`src/rtl/cr16_controller.sv`:
```
// CR16 instruction sequencer: FETCH -> DECODE -> EXECUTE (-> MEM -> WB for LOAD), HALT absorbing.
// Optional: define CR16_CONTROLLER_ILLEGAL_TRAP_EN to halt on undefined op/ext encodings (default: execute as NOP).
module cr16_controller #(
    parameter logic [15:0] RESET_PC = 16'h0000
) (
    input  logic        I_CLK,
    input  logic        I_RESET,
    input  logic        I_ENABLE,
    input  logic [15:0] I_INSTRUCTION,
    input  logic [4:0]  I_STATUS_FLAGS,
    output logic [15:0] O_PC,
    output logic        O_MEM_READ,
    output logic        O_MEM_WRITE,
    output logic [15:0] O_REG_WRITE_ENABLE,
    output logic [3:0]  O_REG_A_SELECT,
    output logic [3:0]  O_REG_B_SELECT,
    output logic [15:0] O_IMMEDIATE,
    output logic        O_IMMEDIATE_SELECT,
    output logic [3:0]  O_OPCODE,
    output logic        O_REG_DATA_SELECT,
    output logic        O_HALTED
);
    typedef enum logic [2:0] {S_FETCH, S_DECODE, S_EXECUTE, S_MEM, S_WB, S_HALT} state_t;

    localparam logic [3:0] ALU_ADD = 4'b0000, ALU_SUB = 4'b0100, ALU_AND = 4'b0110,
                           ALU_OR  = 4'b0111, ALU_XOR = 4'b1000, ALU_PASS_B = 4'b1010;
    // Function codes shared by register-form ext and immediate-form op.
    localparam logic [3:0] F_ADD = 4'b0101, F_SUB = 4'b1001, F_AND = 4'b0001, F_OR = 4'b0010,
                           F_XOR = 4'b0011, F_CMP = 4'b1011, F_MOV = 4'b1101;
    localparam logic [3:0] OP_REG = 4'b0000, OP_MEM = 4'b0100, OP_BCOND = 4'b1100, OP_LUI = 4'b1111;
    localparam logic [3:0] X_LOAD = 4'b0000, X_STOR = 4'b0100;

`ifdef CR16_CONTROLLER_ILLEGAL_TRAP_EN
    localparam bit TRAP_ILLEGAL = 1'b1;
`else
    localparam bit TRAP_ILLEGAL = 1'b0;
`endif

    typedef struct packed {
        logic        write;
        logic [3:0]  a_sel;
        logic [3:0]  b_sel;
        logic [15:0] imm;
        logic        imm_sel;
        logic [3:0]  alu_op;
        logic        mem_read;
        logic        mem_write;
        logic        load;
        logic        branch;
        logic        set_flags;
        logic        halt;
        logic        illegal;
    } ctrl_t;

    state_t      state, state_next;
    logic [15:0] pc, pc_next, ir, imm_sext;
    logic [4:0]  flags, flags_next, alu_m;
    logic [3:0]  op, rdest, ext, rsrc;
    logic [7:0]  imm8;
    logic        taken, unused_flags;
    ctrl_t       dec;

    assign op       = ir[15:12];
    assign rdest    = ir[11:8];
    assign ext      = ir[7:4];
    assign rsrc     = ir[3:0];
    assign imm8     = ir[7:0];
    assign imm_sext = {{8{imm8[7]}}, imm8};
    assign O_PC     = pc;
    assign unused_flags = ^flags[2:1];

    // Returns {valid, alu_op} for a function code.
    function automatic logic [4:0] alu_map(input logic [3:0] code);
        case (code)
            F_ADD:   return {1'b1, ALU_ADD};
            F_SUB:   return {1'b1, ALU_SUB};
            F_AND:   return {1'b1, ALU_AND};
            F_OR:    return {1'b1, ALU_OR};
            F_XOR:   return {1'b1, ALU_XOR};
            F_CMP:   return {1'b1, ALU_SUB};
            F_MOV:   return {1'b1, ALU_PASS_B};
            default: return {1'b0, ALU_ADD};
        endcase
    endfunction

    assign alu_m = alu_map((op == OP_REG) ? ext : op);

    always_comb begin
        // NOTE: every combinational output gets a default first so no path leaves it unassigned (no latches).
        dec = '0;
        if (ir == 16'h0000) begin
            dec.halt = 1'b1;
        end else begin
            case (op)
                OP_REG: begin
                    dec.illegal   = ~alu_m[4];
                    dec.a_sel     = rdest;
                    dec.b_sel     = rsrc;
                    dec.alu_op    = alu_m[3:0];
                    dec.write     = alu_m[4] && (ext != F_CMP);
                    dec.set_flags = (ext == F_ADD) || (ext == F_SUB) || (ext == F_CMP);
                end
                F_ADD, F_SUB, F_AND, F_OR, F_XOR, F_CMP, F_MOV: begin
                    dec.a_sel     = rdest;
                    dec.imm_sel   = 1'b1;
                    dec.alu_op    = alu_m[3:0];
                    dec.imm       = (op == F_AND || op == F_OR || op == F_XOR) ? {8'h00, imm8} : imm_sext;
                    dec.write     = (op != F_CMP);
                    dec.set_flags = (op == F_ADD) || (op == F_SUB) || (op == F_CMP);
                end
                OP_LUI: begin
                    dec.imm_sel = 1'b1;
                    dec.imm     = {imm8, 8'h00};
                    dec.alu_op  = ALU_PASS_B;
                    dec.write   = 1'b1;
                end
                OP_MEM: begin
                    dec.b_sel = rsrc;
                    if (ext == X_LOAD) begin
                        dec.mem_read = 1'b1;
                        dec.load     = 1'b1;
                    end else if (ext == X_STOR) begin
                        dec.a_sel     = rdest;
                        dec.mem_write = 1'b1;
                    end else begin
                        dec.illegal = 1'b1;
                    end
                end
                OP_BCOND: dec.branch = 1'b1;
                default:  dec.illegal = 1'b1;
            endcase
        end
    end

    // Branch conditions read the latched flags: [0]C [3]Z [4]N.
    always_comb begin
        case (rdest)
            4'b0000: taken = flags[3];
            4'b0001: taken = ~flags[3];
            4'b0010: taken = flags[0];
            4'b0011: taken = ~flags[0];
            4'b0110: taken = flags[4];
            4'b0111: taken = ~flags[4];
            4'b1110: taken = 1'b1;
            default: taken = 1'b0;
        endcase
    end

    always_comb begin
        state_next = state;
        pc_next    = pc;
        flags_next = flags;
        case (state)
            S_FETCH:  state_next = S_DECODE;
            S_DECODE: state_next = S_EXECUTE;
            S_EXECUTE: begin
                if (dec.halt || (dec.illegal && TRAP_ILLEGAL)) begin
                    state_next = S_HALT;
                end else if (dec.load) begin
                    state_next = S_MEM;
                end else begin
                    state_next = S_FETCH;
                    pc_next    = (dec.branch && taken) ? pc + imm_sext : pc + 16'd1;
                    if (dec.set_flags) flags_next = I_STATUS_FLAGS;
                end
            end
            S_MEM: state_next = S_WB;
            S_WB: begin
                state_next = S_FETCH;
                pc_next    = pc + 16'd1;
            end
            S_HALT:  state_next = S_HALT;
            default: state_next = S_FETCH;
        endcase
    end

    always_ff @(posedge I_CLK) begin
        // NOTE: sequential state uses non-blocking assignments so all registers update from pre-edge values.
        if (I_RESET) begin
            state <= S_FETCH;
            pc    <= RESET_PC;
            flags <= '0;
            ir    <= '0;
        end else if (I_ENABLE) begin
            state <= state_next;
            pc    <= pc_next;
            flags <= flags_next;
            if (state == S_DECODE) ir <= I_INSTRUCTION;
        end
    end

    always_comb begin
        O_MEM_READ         = 1'b0;
        O_MEM_WRITE        = 1'b0;
        O_REG_WRITE_ENABLE = '0;
        O_REG_A_SELECT     = '0;
        O_REG_B_SELECT     = '0;
        O_IMMEDIATE        = '0;
        O_IMMEDIATE_SELECT = 1'b0;
        O_OPCODE           = '0;
        O_REG_DATA_SELECT  = 1'b0;
        O_HALTED           = 1'b0;
        if (!I_RESET) begin
            case (state)
                S_FETCH: O_MEM_READ = 1'b1;
                S_EXECUTE: begin
                    O_REG_A_SELECT     = dec.a_sel;
                    O_REG_B_SELECT     = dec.b_sel;
                    O_IMMEDIATE        = dec.imm;
                    O_IMMEDIATE_SELECT = dec.imm_sel;
                    O_OPCODE           = dec.alu_op;
                    O_MEM_READ         = dec.mem_read;
                    O_MEM_WRITE        = dec.mem_write;
                    O_REG_WRITE_ENABLE = dec.write ? (16'h0001 << rdest) : 16'h0000;
                end
                S_WB: begin
                    O_REG_B_SELECT     = rsrc;
                    O_REG_DATA_SELECT  = 1'b1;
                    O_REG_WRITE_ENABLE = 16'h0001 << rdest;
                end
                S_HALT:  O_HALTED = 1'b1;
                default: ;
            endcase
            // A stalled controller must not strobe memory or write registers.
            if (!I_ENABLE) begin
                O_MEM_READ         = 1'b0;
                O_MEM_WRITE        = 1'b0;
                O_REG_WRITE_ENABLE = '0;
            end
        end
    end
endmodule

```
`config.mk`:
```
export PLATFORM = ihp-sg13g2
export DESIGN_NAME = cr16_controller
export DESIGN_NICKNAME = d
export VERILOG_FILES = /design/src/rtl/cr16_controller.sv
export SDC_FILE = /design/constraint.sdc
export NUM_CORES = 1
export LEC_CHECK = 0
export BUFFER_PORTS_ARGS = -buffer_cell sg13g2_buf_2
export CORE_UTILIZATION = 40
export CTS_CLUSTER_SIZE = 8
export DETAILED_ROUTE_END_ITERATION = 10
export GPL_TIMING_DRIVEN = 0
export REMOVE_ABC_BUFFERS = 1
export SLEW_MARGIN = 5
export SYNTH_ARGS = -nofsm -noshare
export SYNTH_HDL_FRONTEND = slang
export SYNTH_SLANG_ARGS = --single-unit
export TNS_END_PERCENT = 20
```
`constraint.sdc`:
```
create_clock -name I_CLK -period 1.9 [get_ports I_CLK]
set_input_delay 0.19 -clock I_CLK [delete_from_list [all_inputs] [get_ports I_CLK]]
set_output_delay 0.19 -clock I_CLK [all_outputs]
set_load 0.05 [all_outputs]
```
==> impl_metrics.yaml, run 1 <==
die:
  num_rows: 33
  die_y_um: 163
  ios: 89
  core_area_um2: 15900
  nWellTaps: 0
  die_x_um: 163
  die_area_um2: 26500
  start_util_pct: 41.3
routing:
  drcViolationCount: 0
  drt_first_pass_iters: 4
  ant_nets: 0
  vias: 4196
  wl_um: 17400
  drt_iter0_markers: 320
  wl_per_cell_um: 25.6
  viasPerCell: 6.18
final_layout:
  drive_gt1_share_pct: 24.9
  final_nets: 703
  layout.area.seq_um2: 1880
  antenna_cells: 0
  syn_to_final_growth_pct: 25.6
  n_fill_cell: 951
  multi_input_area_um2: 4160
  final_cells: 679
global_route:
  grt_pass1_wl_um: 27500
  antenna_found_initial: 0
  overflow: 0
  grt_max_degree: 9
  grtUsageTotal_pct: 8.95
  grt_pass1_vias: 4142
yosys:
  ys_seq_area_share_pct: 28.4
  synth_common_cells: "nand2_1, a21oi_1, nor2_1"
  ys.flop_type: "dfrbpq_1"
  ys_warn_count: 1
  synth_cell_type_count: 33
  synth.area.top_cells: "dfrbpq_1, a21oi_1, nand2_1"
  syn_inst: 530
  ys_ff_latch: 38
  synth_top_cell_area_share_pct: 28.4
  avgSynthCellArea_um2: 12.4
  synth_area_um2: 6550
  yosys.area.top_type: "dfrbpq_1"
  synth.most_common_cell: "nand2_1"
critical_path:
  required_ns: 1.71
  cp_slowest_stage_delay_ns: 0.21
  cp.arrival_ns: 1.73
  crit_type: "reg2out"
  slowest_stage: "or3_2"
  critPathMaxFanout: 5
  cp-start-kind: "flip-flop"
  crit_chain: "buf_8 -> nor4_2 -> buf_1 -> a21oi_2 -> a21o_1 -> a21oi_2 -> o21ai_1 -> buf_4 -> or3_2 -> nor2_2 -> buf_8"
  cp-end-kind: "primary output"
sta:
  holdWs_ns: 0.130
  setup-violations-final: 4
  layout_min_cycle_time_ns: 1.92
  max_slew_margin_pct: 83.7
  layout_setup_ws_ns: -0.0169
  rsz0062_at_grt: "true"
  period_share_pct: 101
  timing.fmax_mhz: 522
  skew_ns: 0.0135
  drv_fanout: 0
  worst_slew_pin_slew_ns: 0.408
  slew_violations: 0
  timing_hold_violations_final: 0
cts:
  clk_latency_ns: 0.24
  clockBufferDepth: 2
  clk_pin_slew_ns: 0.06
  cts_tree: "done"
  cts_max_level: 3
  clock_sinks: 38
  clock-root-buffer: "buf_4"
  cts_inserted_buffers: 9
  cts-hold-fix-buffers: 0
pwr:
  peakVddDrop_uv: 5190
  powerDensity_nw_per_um2: 215
  power_leakage_nw: 519
  p_total_w: 0.00177
place:
  gp_congestion: 0.530
  io_buffers: 86
  dp_hpwl_um: 13400
  placedCellCount: 652
outcome:
  failed_checks: "setup timing"
  status: "complete, but fails checks"
min_path:
  hold_path.class: "in2reg"
run:
  drv_cap: 0
==> sequential cells by signal (all words and copies together), names as in the netlist <==
name,count
state,3
O_PC,16
flags,3
ir,16
==> critical path: cells and delay by family, from the launching register on <==
kind	cells	cell delay, ns
buf+inv	4	0.42
simple gates	3	0.51
compound gates	4	0.36
flops	1	0.20
==> timing repair <==
item / in CTS / in global routing
setup endpoints to repair: 38 / 38
endpoints found under the hold margin: 0 / 0
pin swaps: 10 / 12
resized for setup: 73 / 36
setup buffers: 7 / 16
==> where the power goes <==
group | switching [W] | internal (W)
clock | 0.000216 | 0.000177
sequential | 0.0000158 | 0.00111
combinational | 0.000157 | 0.0000929
==> per-layer routing <==
metal   routed length [um]  GRT usage [%]
Metal3                7660           13.8
Metal5                   9              0
Metal4                 871         0.0864
Metal2                8860           23.0
==> metrics by stage <==
step                      utilization [%]  setup slack, ns  instance area (um^2)  setup TNS, ns
after floorplan                         -           -0.167                  6240          -1.43
after global placement               44.2           -0.378                  7020          -5.33
after detailed placement             46.8           -0.391                  7430          -6.30
after CTS                            50.3          -0.0324                  7980         -0.208
after global routing                 51.8           -0.108                  8220          -1.55
final                                51.8          -0.0169                  8220        -0.0286
==> cell usage in the layout (no fill, tap or decap), types with 2 or more instances in the layout <==
cell,n
nand3b_1,2
or3_2,2
and2_1,21
a22oi_1,10
a21oi_1,54
nor2b_1,12
o21ai_1,40
nand4_1,5
xor2_1,2
or3_1,9
mux2_1,10
and4_2,2
a21o_1,16
inv_2,2
nor2_1,45
buf_4,18
and4_1,5
buf_1,48
nor3_1,24
buf_2,84
buf_8,18
nor2_2,6
nand2_1,58
nand3_1,10
nor2b_2,8
nor4_1,11
nor4_2,6
dfrbpq_1,29
xnor2_1,8
a221oi_1,7
or2_1,8
a21oi_2,4
inv_1,19
dfrbpq_2,9
nand2b_1,15
nand2_2,3
tiehi,38
and3_1,4
nor3_2,6
==> area by class of cell <==
cell class / instances / share of cell area, %
Tie cell: 38 / 3.35
Clock inverter: 2 / 0.132
Clock buffer: 9 / 1.59
Inverter: 19 / 1.30
Multi-Input combinational cell: 414 / 50.5
Sequential cell: 38 / 22.8
Timing Repair Buffer: 159 / 20.3
==> worst paths after layout <==
check	start	end	slack (ns)	cells after the start
max	ir[12]	O_REG_WRITE_ENABLE[14]	-0.02	11
max reg2reg	ir[9]	O_PC[9]	0.10	12
min	I_STATUS_FLAGS[3]	flags[3]	0.13	3
min reg2reg	flags[3]	flags[3]	0.33	2
==> cells by family after synthesis <==
family	share of synthesized area (%)
simple gates	36.0
compound gates	20.1
buf+inv	10.4
flops	28.4
xor+xnor	2.22
mux	2.77
other cells	0.111
No activity file was read; power rests on OpenSTA's default activity.
==> inputs of run 2 (changes only) <==
--- a/config.mk
+++ b/config.mk
@@ -6,7 +6,7 @@
 export NUM_CORES = 1
 export LEC_CHECK = 0
 export BUFFER_PORTS_ARGS = -buffer_cell sg13g2_buf_2
-export CORE_UTILIZATION = 40
+export CORE_UTILIZATION = 30
 export CTS_CLUSTER_SIZE = 8
 export DETAILED_ROUTE_END_ITERATION = 10
 export GPL_TIMING_DRIVEN = 0
==> run 2 against run 1 <==
Against the previous run:
- final cell count unchanged
- sequential share of layout area about the same
- the run still ends with setup timing unresolved
- highest routed layer unchanged
- setup slack better by 0.011 ns
- fmax up 0.59%
- sequential cell count unchanged
- first-iteration DRC count down 23%
- largest power group unchanged
==> impl_metrics.yaml, run 2 (synthesis gave the netlist of run 1 again) <==
sta:
  timing.fmax_mhz: 525
  setup-violations-final: 1
  layout_min_cycle_time_ns: 1.91
  rsz0062_at_grt: "true"
  slew_violations: 0
  holdWs_ns: 0.185
  layout_setup_ws_ns: -0.00559
  max_slew_margin_pct: 85.1
  skew_ns: 0.00490
  worst_slew_pin_slew_ns: 0.373
  drv_fanout: 0
  timing_hold_violations_final: 0
  fin_tns_setup_ns: -0.00559
  period_share_pct: 100
die:
  die_y_um: 183
  core_area_um2: 21200
  die_area_um2: 33400
  nWellTaps: 0
  ios: 89
  start_util_pct: 30.9
  die_x_um: 183
  num_rows: 38
global_route:
  overflow: 0
  grt_pass1_wl_um: 27500
  grtUsageTotal_pct: 7.13
  antenna_found_initial: 0
  grt_pass1_vias: 4055
  grt_max_degree: 9
routing:
  wl_per_cell_um: 26.8
  wl_metal3_um: 7640
  drt_first_pass_iters: 4
  ant_nets: 0
  drt_iter0_markers: 245
  wl_metal2_um: 9460
  drcViolationCount: 0
  wl_um: 18200
  metal4_length_um: 1060
  viasPerCell: 6.21
  vias: 4215
outcome:
  status: "complete, but fails checks"
  failed_checks: "setup timing"
place:
  dp_hpwl_um: 14000
  gp_congestion: 0.532
  io_buffers: 86
  dp_slack_ns: -0.344
final_layout:
  drive_gt1_share_pct: 23.6
  antenna_cells: 0
  layout_commonest_cell: "buf_2"
  syn_to_final_growth_pct: 25.7
  layout_common_cells: "buf_2, nand2_1, a21oi_1, buf_1, nor2_1"
  n_fill_cell: 1405
  final_nets: 703
cts:
  clockBufferDepth: 2
  cts_max_level: 3
  clk_pin_slew_ns: 0.03
  clock-root-buffer: "buf_8"
  clock_sinks: 38
  clk_latency_ns: 0.18
  cts_tree: "done"
  cts_inserted_buffers: 9
pwr:
  p_sw_w: 0.000405
  powerDensity_nw_per_um2: 239
  power_leakage_nw: 845
  p_sw_share_pct: 20.6
  comb_power_share_pct: 12.9
  p_int_w: 0.00156
  pwr-share-seq_pct: 57.5
  peakVddDrop_uv: 3770
  clkPwrFrac_pct: 29.6
critical_path:
  cp_slowest_stage_delay_ns: 0.20
  crit_type: "reg2out"
  crit_chain: "buf_8 -> nor4_2 -> o21ai_1 -> a21o_1 -> a21o_1 -> a21oi_2 -> o21ai_1 -> buf_4 -> nor3_2 -> nor2b_1 -> buf_4"
  slowest_stage: "dfrbpq_2"
  cp.arrival_ns: 1.72
  cp-start-kind: "flip-flop"
  cp-end-kind: "primary output"
  path_delay_family: "simple AND/OR/NAND/NOR gates"
  crit_buf_inv: 3
  critPathMaxFanout: 8
  required_ns: 1.71
min_path:
  hold_path.class: "in2reg"
run:
  drv_cap: 0
run 2: cell types whose count changed in the layout (fill, tap and decap cells not counted), moves of 2 or more:
cell,previous run,this run
and4_2,2,0
and4_1,5,7
buf_1,48,50
buf_8,18,22
nor2b_1,12,15
buf_4,18,13
nor2b_2,8,5
run 2: path summary, 6_finish.rpt:
path	startpoint	endpoint	slack [ns]	depth (start not counted)
max reg2reg	ir[4]	O_PC[9]	0.10	11
min reg2reg	flags[3]	flags[3]	0.33	2
max	ir[13]	O_REG_WRITE_ENABLE[4]	-0.006	11
min	I_INSTRUCTION[2]	ir[2]	0.19	3
run 2: power by group through the flow:
stage | clock network (W) | registers, W | logic [W]
after detailed placement | 0 | 0.00113 | 0.000223
after global placement | 0 | 0.00115 | 0.000174
after global routing | 0.000632 | 0.00113 | 0.000278
after CTS | 0.000600 | 0.00112 | 0.000231
final | 0.000582 | 0.00113 | 0.000253
after floorplan | 0 | 0.00114 | 0.000118
run 2: worst reg2reg max path, delay by kind of cell, from the launching register on:
| family | cells | stage delay, ns |
|---|---|---|
| compound gates | 2 | 0.35 |
| buf+inv | 3 | 0.44 |
| flops | 1 | 0.25 |
| mux | 1 | 0.14 |
| simple gates | 5 | 0.52 |
run 2: layer usage:
layer / global-route usage (%) / part of all wire (%)
Metal5: 0 / 0.072
Metal3: 10.9 / 42
Metal2: 18.4 / 52
Metal4: 0.0940 / 5.8
run 2: stage by stage:
step / power [W] / instances / utilization, % / area [um^2]
final: 0.00196 / 679 / 38.9 / 8230
after detailed placement: 0.00135 / 652 / 35.1 / 7430
after floorplan: 0.00126 / 509 / - / 6240
after global placement: 0.00133 / 595 / 33.2 / 7020
after CTS: 0.00195 / 667 / 37.1 / 7860
after global routing: 0.00204 / 679 / 38.9 / 8230
run 2: layout make-up:
class	instances	area, um^2	share of cell area, %
inverters	19	107	1.30
repair buffers	159	1610	19.6
flip-flops and latches	38	1880	22.8
clock buffers	9	212	2.58
clock inverters	2	10.9	0.132
multi-input cells	414	4140	50.3
tie cells	38	276	3.35
run 2: what timing repair did:
item	in CTS	in global routing
setup endpoints to repair	36	40
pin swaps	5	14
setup buffers	8	15
endpoints found under the hold margin	0	0
hold buffers	0	0
resized for setup	38	55
==> inputs of run 3 (changes only) <==
--- a/config.mk
+++ b/config.mk
@@ -10,6 +10,7 @@
 export CTS_CLUSTER_SIZE = 8
 export DETAILED_ROUTE_END_ITERATION = 10
 export GPL_TIMING_DRIVEN = 0
+export MAX_ROUTING_LAYER = Metal4
 export REMOVE_ABC_BUFFERS = 1
 export SLEW_MARGIN = 5
 export SYNTH_ARGS = -nofsm -noshare
==> constraint.sdc (replaced) <==
create_clock -name I_CLK -period 2.4 [get_ports I_CLK]
set_input_delay 0.24 -clock I_CLK [delete_from_list [all_inputs] [get_ports I_CLK]]
set_output_delay 0.24 -clock I_CLK [all_outputs]
set_load 0.05 [all_outputs]
==> run 3 against run 2 <==
Against the previous run:
- the run now ends clean
- combinational power decreased by 28%
- sequential power fell by 22%
- critical path type unchanged
- via count decreased by 3.6%
- largest power group unchanged
- sequential cell count is the same
- highest routed layer is now Metal4
==> impl_metrics.yaml, run 3 (synthesis gave the netlist of run 1 again) <==
critical_path:
  slowest_stage: "buf_1"
  crit_chain: "buf_1 -> buf_1 -> nor2b_1 -> a21o_1 -> nand2_1 -> a21o_1 -> a21oi_1 -> o21ai_1 -> buf_4 -> buf_1 -> nor4_1 -> buf_2"
  r2r_end: "O_PC[8]"
  cp_slowest_stage_delay_ns: 0.20
  cp-end-kind: "primary output"
  required_ns: 2.16
  crit_buf_inv: 5
  cp-start-kind: "flip-flop"
  crit_start: "ir[5]"
  crit_type: "reg2out"
  critPathMaxFanout: 8
  critPathMostFrequentCell: "buf_1"
  r2r_start: "ir[10]"
  cp.arrival_ns: 1.99
  r2r_setup_slack_ns: 0.20
  reg2reg_depth: 12
  path_depth: 12
  path_delay_family: "buffers and inverters"
routing:
  metal4_length_um: 593
  wl_metal2_um: 9250
  ant_nets: 0
  wl_um: 17400
  drt_first_pass_iters: 4
  viasPerCell: 6.11
  wl_metal3_um: 7530
  drcViolationCount: 0
  wl_per_cell_um: 26.1
  drt_iter0_markers: 226
  vias: 4062
final_layout:
  syn_to_final_growth_pct: 17.4
  layout_commonest_cell: "buf_2"
  layout_common_cells: "buf_2, nand2_1, a21oi_1, buf_1, nor2_1"
  final_nets: 689
  final_cells: 665
  post-route-cell-area_um2: 7690
  antenna_cells: 0
  drive_gt1_share_pct: 15.8
cts:
  cts-hold-fix-buffers: 0
  clock_sinks: 38
  clockBufferDepth: 2
  cts_max_level: 3
  clock-root-buffer: "buf_8"
  cts_tree: "done"
  clk_pin_slew_ns: 0.03
  cts_inserted_buffers: 9
  clk_latency_ns: 0.18
min_path:
  min_delay_path_depth: 3
  holdCritStartpoint: "I_INSTRUCTION[2]"
  hold_path.class: "in2reg"
  min_to: "ir[2]"
sta:
  setup-violations-final: 0
  period_share_pct: 93.1
  worst_slew_pin_slew_ns: 0.363
  timing_hold_violations_final: 0
  timing.fmax_mhz: 448
  skew_ns: 0.00551
  layout_min_cycle_time_ns: 2.23
  max_slew_margin_pct: 85.5
  drv_fanout: 0
  fin_tns_setup_ns: 0
  slew_violations: 0
  rsz0062_at_grt: "false"
die:
  core_area_um2: 21200
  start_util_pct: 30.9
  die_x_um: 183
  nWellTaps: 0
  die_y_um: 183
  die_area_um2: 33400
  num_rows: 38
  ios: 89
place:
  dp_hpwl_um: 14000
  gp_congestion: 0.662
  placedCellCount: 652
  io_buffers: 86
  dpl_cell_area_um2: 7430
run:
  drv_cap: 0
global_route:
  grt_pass1_wl_um: 27300
  grt_max_degree: 9
  overflow: 0
  grt_pass1_vias: 4049
  grtUsageTotal_pct: 9.76
  antenna_found_initial: 0
pwr:
  power_leakage_nw: 865
  powerDensity_nw_per_um2: 199
  peakVddDrop_uv: 3970
outcome:
  status: "complete, no violations"
-- run 3: how the worst max path moves through the flow --
stage                             endpoint  slack, ns
floorplan                  O_IMMEDIATE[10]       0.28
global placement           O_IMMEDIATE[14]       0.04
detailed placement                 O_PC[8]       0.16
CTS                  O_REG_WRITE_ENABLE[3]       0.07
global route         O_REG_WRITE_ENABLE[3]      0.002
finish              O_REG_WRITE_ENABLE[11]       0.17
-- run 3: through the flow --
stage	worst slack [ns]	util, %	power, W	hold slack [ns]
final	0.166	36.3	0.00153	0.236
after global routing	0.00213	36.3	0.00159	0.223
after CTS	0.0744	36.2	0.00154	0.222
after detailed placement	0.156	35.1	0.00107	0.331
after global placement	0.0449	33.2	0.00105	0.314
after floorplan	0.283	-	0.000999	0.287
-- run 3: worst min-delay path, stage by stage --
cell,delay [ns]
buf_2,0.06
nand2_1,0.03
a21oi_1,0.05
-- run 3: layer usage --
| layer | vias to the layer above | part of all wire (%) | track usage (%) |
|---|---|---|---|
| Metal2 | 1854 | 53 | 18.0 |
| Metal1 | 2080 | - | - |
| Metal5 | - | 0 | - |
| Metal4 | 0 | 3.4 | 0.0537 |
| Metal3 | 128 | 43 | 10.9 |
-- run 3: area by class of cell --
type                            instances  area, um^2
Multi-Input combinational cell        414        4010
Clock buffer                            9         212
Fill cell                            1443       13500
Sequential cell                        38        1860
Tie cell                               38         276
Inverter                               19         103
Timing Repair Buffer                  145        1220
Clock inverter                          2        10.9
-- run 3: repair_timing --
action	in CTS	in global routing
endpoints found under the setup margin	0	26
hold endpoints to repair	0	0
gates resized for setup	0	3
setup buffers	0	2
-- run 3: power by group --
| group | total (W) | internal, W | switching [W] |
|---|---|---|---|
| clock | 0.000460 | 0.000278 | 0.000182 |
| sequential | 0.000886 | 0.000878 | 0.00000773 |
| combinational | 0.000181 | 0.0000604 | 0.000120 |
| total | 0.00153 | 0.00122 | 0.000310 |
